===== src/rtl/output_uart_device.sv =====
`default_nettype none
// ============================================================================
// output_uart_device : memory-mapped UART TX peripheral with transmit FIFO.
// Optional even-parity bit enabled by defining OUTPUT_UART_PARITY_EN.
// Revision: 1.0
// ============================================================================
module output_uart_device #(
  parameter int CLKS_PER_BIT = 16,
  parameter int FIFO_DEPTH   = 8
) (
  input  logic        clk,
  input  logic        reset,
  input  logic [31:0] output_address,
  input  logic [31:0] output_out,
  input  logic [1:0]  output_size,
  input  logic        output_write_enable,
  output logic [31:0] output_in,
  output logic        tx
);

  localparam int AW    = $clog2(FIFO_DEPTH);
  localparam int CW    = $clog2(CLKS_PER_BIT);
  localparam int LASTI = CLKS_PER_BIT - 1;
  localparam logic [CW-1:0] BIT_LAST = LASTI[CW-1:0];
  localparam logic [AW:0]   DEPTH_C  = FIFO_DEPTH[AW:0];
  localparam logic [AW:0]   CNT_ONE  = 1;
  localparam logic [AW-1:0] PTR_ONE  = 1;
  localparam logic [CW-1:0] CLK_ONE  = 1;

  typedef enum logic [2:0] {
    S_IDLE  = 3'd0,
    S_START = 3'd1,
    S_DATA  = 3'd2,
    S_STOP  = 3'd3
`ifdef OUTPUT_UART_PARITY_EN
    ,S_PARITY = 3'd4
`endif
  } state_t;

  state_t          state_q, state_d;
  logic [CW-1:0]   cnt_q, cnt_d;
  logic [2:0]      bit_q, bit_d;
  logic [7:0]      shift_q, shift_d;
  logic            tx_q, tx_d;
`ifdef OUTPUT_UART_PARITY_EN
  logic            par_q, par_d;
`endif
  logic [7:0]      mem [FIFO_DEPTH];
  logic [AW-1:0]   wr_ptr_q, wr_ptr_d, rd_ptr_q, rd_ptr_d, w_wr_idx;
  logic [AW:0]     count_q, count_d;
  logic [7:0]      data_q, data_d;
  logic            en_q, en_d, ovf_q, ovf_d;

  logic [3:0]  w_szmask, w_mask;
  logic [31:0] w_wdata;
  logic        w_push, w_flush, w_clr, w_ctrl_wr, w_full, w_empty, w_pop, w_accept;
  logic [7:0]  w_status, w_ctrl;
  logic [31:0] w_regs;
  logic        w_unused;

  // Bring each write lane onto its register offset so lane k hits offset addr+k.
  always_comb begin
    case (output_size)
      2'b00:   w_szmask = 4'b0001;
      2'b01:   w_szmask = 4'b0011;
      default: w_szmask = 4'b1111;
    endcase
    w_mask  = output_write_enable ? (w_szmask << output_address[1:0]) : 4'b0000;
    w_wdata = output_out << {output_address[1:0], 3'b000};
  end

  assign w_push    = w_mask[0];
  assign w_clr     = w_mask[1] & w_wdata[11];
  assign w_ctrl_wr = w_mask[2];
  assign w_flush   = w_mask[2] & w_wdata[17];
  assign w_full    = (count_q == DEPTH_C);
  assign w_empty   = (count_q == '0);
  assign w_pop     = (state_q == S_IDLE) && en_q && !w_empty;
  assign w_unused  = &{1'b0, output_address[31:2], w_wdata[31:18], w_wdata[15:12], w_wdata[10:8]};

  // Flush takes effect first, then the push, then the overflow clear.
  always_comb begin
    wr_ptr_d = wr_ptr_q;
    rd_ptr_d = rd_ptr_q;
    count_d  = count_q;
    data_d   = data_q;
    en_d     = en_q;
    ovf_d    = ovf_q;
    w_wr_idx = wr_ptr_q;
    w_accept = 1'b0;
    if (w_flush) begin
      rd_ptr_d = '0;
      wr_ptr_d = '0;
      count_d  = '0;
      w_wr_idx = '0;
      if (w_push) begin
        w_accept = 1'b1;
        wr_ptr_d = PTR_ONE;
        count_d  = CNT_ONE;
      end
    end else begin
      w_accept = w_push && (!w_full || w_pop);
      if (w_pop)    rd_ptr_d = rd_ptr_q + PTR_ONE;
      if (w_accept) wr_ptr_d = wr_ptr_q + PTR_ONE;
      case ({w_accept, w_pop})
        2'b10:   count_d = count_q + CNT_ONE;
        2'b01:   count_d = count_q - CNT_ONE;
        default: count_d = count_q;
      endcase
      if (w_push && !w_accept) ovf_d = 1'b1;
    end
    if (w_push)    data_d = w_wdata[7:0];
    if (w_ctrl_wr) en_d   = w_wdata[16];
    if (w_clr)     ovf_d  = 1'b0;
  end

  always_comb begin
    state_d = state_q;
    cnt_d   = cnt_q;
    bit_d   = bit_q;
    shift_d = shift_q;
`ifdef OUTPUT_UART_PARITY_EN
    par_d   = par_q;
`endif
    case (state_q)
      S_IDLE: begin
        if (w_pop) begin
          state_d = S_START;
          cnt_d   = '0;
          bit_d   = '0;
          shift_d = mem[rd_ptr_q];
`ifdef OUTPUT_UART_PARITY_EN
          par_d   = ^mem[rd_ptr_q];
`endif
        end
      end
      default: begin
        if (cnt_q == BIT_LAST) begin
          cnt_d = '0;
          case (state_q)
            S_START: state_d = S_DATA;
            S_DATA: begin
              if (bit_q == 3'd7) begin
`ifdef OUTPUT_UART_PARITY_EN
                state_d = S_PARITY;
`else
                state_d = S_STOP;
`endif
              end else begin
                bit_d   = bit_q + 3'd1;
                shift_d = {1'b0, shift_q[7:1]};
              end
            end
`ifdef OUTPUT_UART_PARITY_EN
            S_PARITY: state_d = S_STOP;
`endif
            default: state_d = S_IDLE;
          endcase
        end else begin
          cnt_d = cnt_q + CLK_ONE;
        end
      end
    endcase
    // tx is registered from the next state so the line never glitches.
    case (state_d)
      S_START: tx_d = 1'b0;
      S_DATA:  tx_d = shift_d[0];
`ifdef OUTPUT_UART_PARITY_EN
      S_PARITY: tx_d = par_d;
`endif
      default: tx_d = 1'b1;
    endcase
  end

  always_ff @(posedge clk) begin
    if (reset) begin
      state_q  <= S_IDLE;
      cnt_q    <= '0;
      bit_q    <= '0;
      shift_q  <= '0;
      tx_q     <= 1'b1;
`ifdef OUTPUT_UART_PARITY_EN
      par_q    <= 1'b0;
`endif
      wr_ptr_q <= '0;
      rd_ptr_q <= '0;
      count_q  <= '0;
      data_q   <= '0;
      en_q     <= 1'b1;
      ovf_q    <= 1'b0;
    end else begin
      state_q  <= state_d;
      cnt_q    <= cnt_d;
      bit_q    <= bit_d;
      shift_q  <= shift_d;
      tx_q     <= tx_d;
`ifdef OUTPUT_UART_PARITY_EN
      par_q    <= par_d;
`endif
      wr_ptr_q <= wr_ptr_d;
      rd_ptr_q <= rd_ptr_d;
      count_q  <= count_d;
      data_q   <= data_d;
      en_q     <= en_d;
      ovf_q    <= ovf_d;
    end
  end

  always_ff @(posedge clk) begin
    if (w_accept) mem[w_wr_idx] <= w_wdata[7:0];
  end

  assign w_status  = {4'b0000, ovf_q, (state_q != S_IDLE), w_empty, w_full};
  assign w_ctrl    = {7'b0000000, en_q};
  assign w_regs    = {8'(count_q), w_ctrl, w_status, data_q};
  assign output_in = w_regs >> {output_address[1:0], 3'b000};
  assign tx        = tx_q;

endmodule
`default_nettype wire


===== config.mk =====
export PLATFORM = ihp-sg13g2
export DESIGN_NAME = output_uart_device
export DESIGN_NICKNAME = d
export VERILOG_FILES = /design/src/rtl/output_uart_device.sv
export SDC_FILE = /design/constraint.sdc
export NUM_CORES = 1
export LEC_CHECK = 0
export ABC_AREA = 1
export BUFFER_PORTS_ARGS = -buffer_cell sg13g2_buf_2
export CAP_MARGIN = 10
export CORE_MARGIN = 25
export CORE_UTILIZATION = 30
export DETAILED_ROUTE_END_ITERATION = 12
export SYNTH_ARGS = -nofsm -noshare
export SYNTH_HDL_FRONTEND = slang
export SYNTH_SLANG_ARGS = --single-unit

===== constraint.sdc =====
create_clock -name clk -period 1.4 [get_ports clk]
set_clock_uncertainty 0.05 [all_clocks]
set_input_delay 0.07 -clock clk [delete_from_list [all_inputs] [get_ports clk]]
set_output_delay 0.07 -clock clk [all_outputs]
set_load 0.1 [all_outputs]

==> results.cfg, run 1 <==
[critical_path]
cp_data_arrival_time_ns = 1.53
timing_worst_setup_path_type = flop to flop
crit_path_top_delay_cell = dfrbpq_2
cp.depth = 11
crit_path_max_incr_delay_ns = 0.19
path_common_cell = nor3_2
critPathLaunchType = flop
critical_path_buf_inv_count = 4
crit_family = simple AND/OR/NAND/NOR gates
path_max_fanout = 4
reg2regPathDepth = 11
crit_chain = nor3_2 -> inv_4 -> nor2_2 -> nor3_2 -> nor2_2 -> inv_2 -> nor3_2 -> buf_2 -> nand2_2 -> buf_8 -> o21ai_1
cp-end-kind = flop
critical_path_required_ns = 1.51

[global_routing]
grt_pass1_vias = 4711
track_usage_pct = 4.70
grt_max_degree = 17
grt_pass1_wl_um = 29500
grt_overflow = 0
antenna_found_initial = 0

[route]
wl_per_cell_um = 20.8
metal3_length_um = 8610
metal4_wirelength_um = 380
ant_nets = 0
avgViaCountPerCell = 5.17
drc_errors = 0
vias = 4780
first_pass_iters = 6
drt-metal2-wl_um = 10300
wl_um = 19300
drt_iter0_drc = 170

[synthesis]
synthTopCellsByArea = dfrbpq_1 (52%), o21ai_1 (11%), nand2_1 (9.2%)
synth_area_mm2 = 0.00990
syn_inst = 658
synthFlopType = dfrbpq_1
synth.distinct_cells = 29
post-synth-top-area-cell = dfrbpq_1
synth_most_common_cell = nand2_1
synth-seq-cells = 106
syn_avg_cell_area_um2 = 15.0
ys_seq_area_share_pct = 52.5
yosysWarnings = 1
synth_commonest_cells = nand2_1 (125), o21ai_1 (123), dfrbpq_1 (106)
synth_top_cell_area_share_pct = 52.5

[layout]
antennaDiodeCount = 0
drive_above_1_share_pct = 15.2
nets = 980
fin_util_pct = 40.3
area_growth_pct = 31.0

[pwr]
p_switching_w = 0.00244
p_sw_share_pct = 25.8
pwr-share-comb_pct = 23.2
intPower_w = 0.00700
p_total_w = 0.00944
p_clk_share_pct = 28.8
power_density_mw_per_mm2 = 728
leakage_nw = 1260
ir_worst_vdd_uv = 21400
p_seq_share_pct = 48.0

[outcome]
violations = fanout limit, setup timing
status = finished, violations left

[placed_design]
gp_congestion = 0.520
dp_hpwl_um = 15000
port_buffers = 40
pre_cts_slack_ns = -0.0675

[job]
max_cap_violations = 0

[floorplan]
io_pins = 102
fp.coreArea_mm2 = 0.0321
num_rows = 47
start_util_pct = 30.8
die_y_um = 232
tap_cells = 0
die_w_um = 232
die_area_mm2 = 0.0536

[sta]
finalSetupViolCount = 6
worst_slack_ns = -0.0181
slew_viol_final = 0
tns_ns = -0.0599
slew_headroom_pct = 90.9
min_period_ns = 1.42
rsz0062_at_grt = true
drv_fanout = 1
period_share_pct = 101
tightest_slew_ns = 0.228
max_freq_mhz = 705
hold_violations = 0

[clocking]
numCtsBuffers = 17
clk_pin_slew_worst_paths_ns = 0.03
cts_tree = built
clk_latency_ns = 0.30
cts_buffer_depth = 2
cts_root_buf = buf_8
cts_htree_levels = 4
cts.sinks = 106

[min_path]
hp-class = primary input to flop
hold_depth = 5
==> sequential cells by signal (all words and copies together) (netlist names), named ones only <==
name / count
cnt_q: 4
data_q: 8
count_q: 4
state_q: 3
en_q: 1
rd_ptr_q: 3
mem: 64
wr_ptr_q: 3
ovf_q: 1
bit_q: 3
shift_q: 8
tx: 1
==> worst paths after layout <==
path,start,to,slack (ns)
setup / recovery,state_q[0],mem[7][3],-0.02
hold / removal,output_size[0],ovf_q,0.06
setup reg to reg,state_q[0],mem[7][3],-0.02
hold reg to reg,bit_q[1],bit_q[1],0.23
==> per-stage QoR <==
| step | instances | cell area [um2] | hold WS (ns) |
|---|---|---|---|
| floorplan | 774 | 10800 | 0.119 |
| global placement | 868 | 11700 | 0.192 |
| CTS | 914 | 12700 | 0.0439 |
| detailed placement | 868 | 11700 | 0.197 |
| finish | 924 | 13000 | 0.0602 |
| global route | 924 | 13000 | 0.0628 |
==> tightest hold or removal path, stage by stage <==
cell and delay [ns]:
buf_2 0.05, nor2_1 0.03, nor2_1 0.08, buf_1 0.09, a221oi_1 0.06
==> metal layers <==
metal	global-route usage [%]	share of wire, %
Metal2	11.6	53
Metal4	0	2.0
Metal3	7.64	45
Metal5	0	0
==> kinds of logic (layout without fill, tap and decap cells) <==
group	Yosys count	count (layout)	synth area share, %
and+or+nand+nor	246	246	20.1
AOI/OAI and AO/OA	196	196	18.6
DFF	106	106	52.5
buffers and inverters	102	252	7.63
muxes	4	4	0.733
other	2	118	0.147
xor gates and xnor gates	2	2	0.293
==> timing repair <==
action                                  CTS  global route
pin swaps                                 2             3
gates cloned                              0             0
endpoints found under the setup margin    9            66
endpoints found under the hold margin    14             0
hold buffers                             12             0
setup buffers                             2            10
gates resized for setup                   0            36
==> power groups by stage <==
stage / Combinational, W / Clock, W / Sequential [W]
final: 0.00219 / 0.00272 / 0.00453
after global routing: 0.00241 / 0.00287 / 0.00455
after CTS: 0.00210 / 0.00276 / 0.00453
after detailed placement: 0.00207 / 0 / 0.00457
after global placement: 0.00206 / 0 / 0.00456
after floorplan: 0.00143 / 0 / 0.00457
==> cell type report <==
| type | instances | area [um2] |
|---|---|---|
| fillers | 2007 | 19200 |
| multi-input cells | 448 | 3980 |
| clock inverters | 6 | 32.7 |
| tie cells | 118 | 856 |
| clock buffers | 26 | 815 |
| flip-flops and latches | 106 | 5200 |
| inverters | 58 | 341 |
| repair buffers | 162 | 1730 |
==> layout by cell type (no fill, tap or decap), drive strengths merged <==
master	instances
nand3b	1
nand3	22
buf	176
a221oi	9
tiehi	106
nor2b	9
a21oi	56
dfrbpq	106
xnor2	2
nand2	134
tielo	12
nand4	1
nand2b	17
nor2	46
inv	64
o21ai	123
and3	2
dlygate4sd3	12
nor3	12
a22oi	8
mux2	4
and2	2
(Power assumes the default switching activity.)
==> inputs of run 2 (changes only) <==
--- a/config.mk
+++ b/config.mk
@@ -11,6 +11,7 @@
 export CORE_MARGIN = 25
 export CORE_UTILIZATION = 30
 export DETAILED_ROUTE_END_ITERATION = 12
+export RECOVER_POWER = 50
 export SYNTH_ARGS = -nofsm -noshare
 export SYNTH_HDL_FRONTEND = slang
 export SYNTH_SLANG_ARGS = --single-unit
==> run 2 against run 1 <==
- the flow still finishes with violations (fanout limit, setup timing)
- critical path depth stayed put
- cell area hardly changed
- utilization hardly changed
- global-route usage stayed put
- register-to-register slack hardly changed
- die area stayed put
- clock-buffer cell count stayed put
- maximum frequency hardly changed
- total power hardly changed
- highest routed layer is now Metal5
==> results.cfg, run 2 (synthesized netlist as in run 1, its figures left out) <==
[clocking]
cts_buffer_depth = 2
cts_htree_levels = 4
cts.sinks = 106
clk_latency_ns = 0.30
cts_tree = built
numCtsBuffers = 17
clk_pin_slew_worst_paths_ns = 0.03
cts_root_buf = buf_8

[sta]
finalSetupViolCount = 6
rsz0062_at_grt = true
drv_fanout = 1
worst_slack_ns = -0.0173
slew_viol_final = 0
max_freq_mhz = 706
hold-worst-slack_ns = 0.0601
period_share_pct = 101
slew_headroom_pct = 82.5
tightest_slew_ns = 0.438
min_period_ns = 1.42
hold_violations = 0
tns_ns = -0.0583

[route]
metal3_length_um = 8590
drt-metal2-wl_um = 10300
wl_um = 19300
avgViaCountPerCell = 5.18
first_pass_iters = 4
ant_nets = 0
vias = 4782
metal4_wirelength_um = 319
drc_errors = 0
drt_iter0_drc = 164
wl_per_cell_um = 20.8

[pwr]
p_total_w = 0.00943
power_density_mw_per_mm2 = 728
leakage_nw = 1260
ir_worst_vdd_uv = 21400

[global_routing]
grt_pass1_wl_um = 29500
grt_overflow = 0
grt.metal2_usage_pct = 11.6
grt_max_degree = 17
grt_pass1_vias = 4711
antenna_found_initial = 0
gr-usage-metal4_pct = 0
use_metal3_pct = 7.64
track_usage_pct = 4.70
top_usage_layer = Metal2

[layout]
layout_common_cells = o21ai_1 (123), nand2_1 (115), tiehi (106)
top_register = mem
largest_register_ffs = 64
drive_above_1_share_pct = 14.7
area_growth_pct = 30.9
nets = 980
final_common_cell = o21ai_1
antennaDiodeCount = 0
top_regs = mem x64, data_q x8, shift_q x8

[critical_path]
cp-end-kind = flop
ff2ff_setup_slack_ns = -0.02
cp.depth = 11
cp_data_arrival_time_ns = 1.53
reg2regPathDepth = 11
path_max_fanout = 4
critical_path_required_ns = 1.51
timing_worst_setup_path_type = flop to flop
rr_startpoint = state_q[0]
crit_path_max_incr_delay_ns = 0.19
critical_path_buf_inv_count = 4
critPathLaunchType = flop
path_common_cell = nor3_2
crit_path_top_delay_cell = dfrbpq_2
startpoint = state_q[0]
crit_family = simple AND/OR/NAND/NOR gates
crit_chain = nor3_2 -> inv_4 -> nor2_2 -> nor3_2 -> nor2_2 -> inv_2 -> nor3_2 -> buf_2 -> nand2_2 -> buf_8 -> o21ai_1
cp-endpoint = mem[7][3]
rr_endpoint = mem[7][3]

[outcome]
violations = fanout limit, setup timing
status = finished, violations left

[floorplan]
fp.coreArea_mm2 = 0.0321
io_pins = 102
tap_cells = 0
num_rows = 47
die_y_um = 232
die_w_um = 232
die_area_mm2 = 0.0536
start_util_pct = 30.8

[min_path]
hold_depth = 5
hp-class = primary input to flop

[job]
max_cap_violations = 0

[placed_design]
port_buffers = 40
dp_hpwl_um = 15000
gp_congestion = 0.520
## run 2: changes by cell type in the layout (fill, tap and decap cells not counted)
cell and change:
nand2_1 +1, buf_1 +3, buf_2 -3, nand2_2 -1
## run 2: through the flow
step	setup WS [ns]	cell area (um2)	util (%)	std cells
CTS	0.0103	12700	39.5	914
floorplan	-0.112	10800	-	774
global placement	-0.0631	11700	36.2	868
global route	-0.143	13000	40.3	924
detailed placement	-0.0675	11700	36.2	868
finish	-0.0173	13000	40.3	924
## run 2: layout make-up
cell class | count | area [um2]
clock inverter | 6 | 32.7
timing repair buffer | 162 | 1730
clock buffer | 26 | 815
multi-input combinational | 448 | 3980
sequential | 106 | 5200
inverter | 58 | 341
fill | 2007 | 19200
tie | 118 | 856
## run 2: worst min-delay path by stage
stage | start | endpoint
2_1_floorplan | output_out[1] | data_q[1]
3_3_place_gp | output_out[6] | data_q[6]
3_5_place_dp | output_out[5] | data_q[5]
4_1_cts | output_size[0] | ovf_q
5_1_grt | output_address[0] | ovf_q
6_report | output_size[0] | ovf_q
## run 2: report_power, final
group | switching, W | total [W] | internal (W)
clock network | 0.000918 | 0.00272 | 0.00180
registers | 0.0000940 | 0.00453 | 0.00443
logic | 0.00142 | 0.00219 | 0.000768
total | 0.00243 | 0.00943 | 0.00700
## run 2: worst register-to-register path: cells and delay by family, from the launching register on
kind	cells	stage delay, ns
simple gates	6	0.61
compound gates	1	0.09
buf+inv	4	0.33
flops	1	0.19
## run 2: what timing repair did
item	CTS	global route
setup endpoints to repair	9	66
setup buffers	2	10
hold buffers	12	0
pin swaps	2	3
endpoints found under the hold margin	14	0
gates resized for setup	0	36
## run 2: routing by layer
metal	vias up	part of all wire [%]
Metal2	2057	54
Metal4	2	1.7
Metal1	2660	-
Metal3	63	45
Metal5	-	0.057
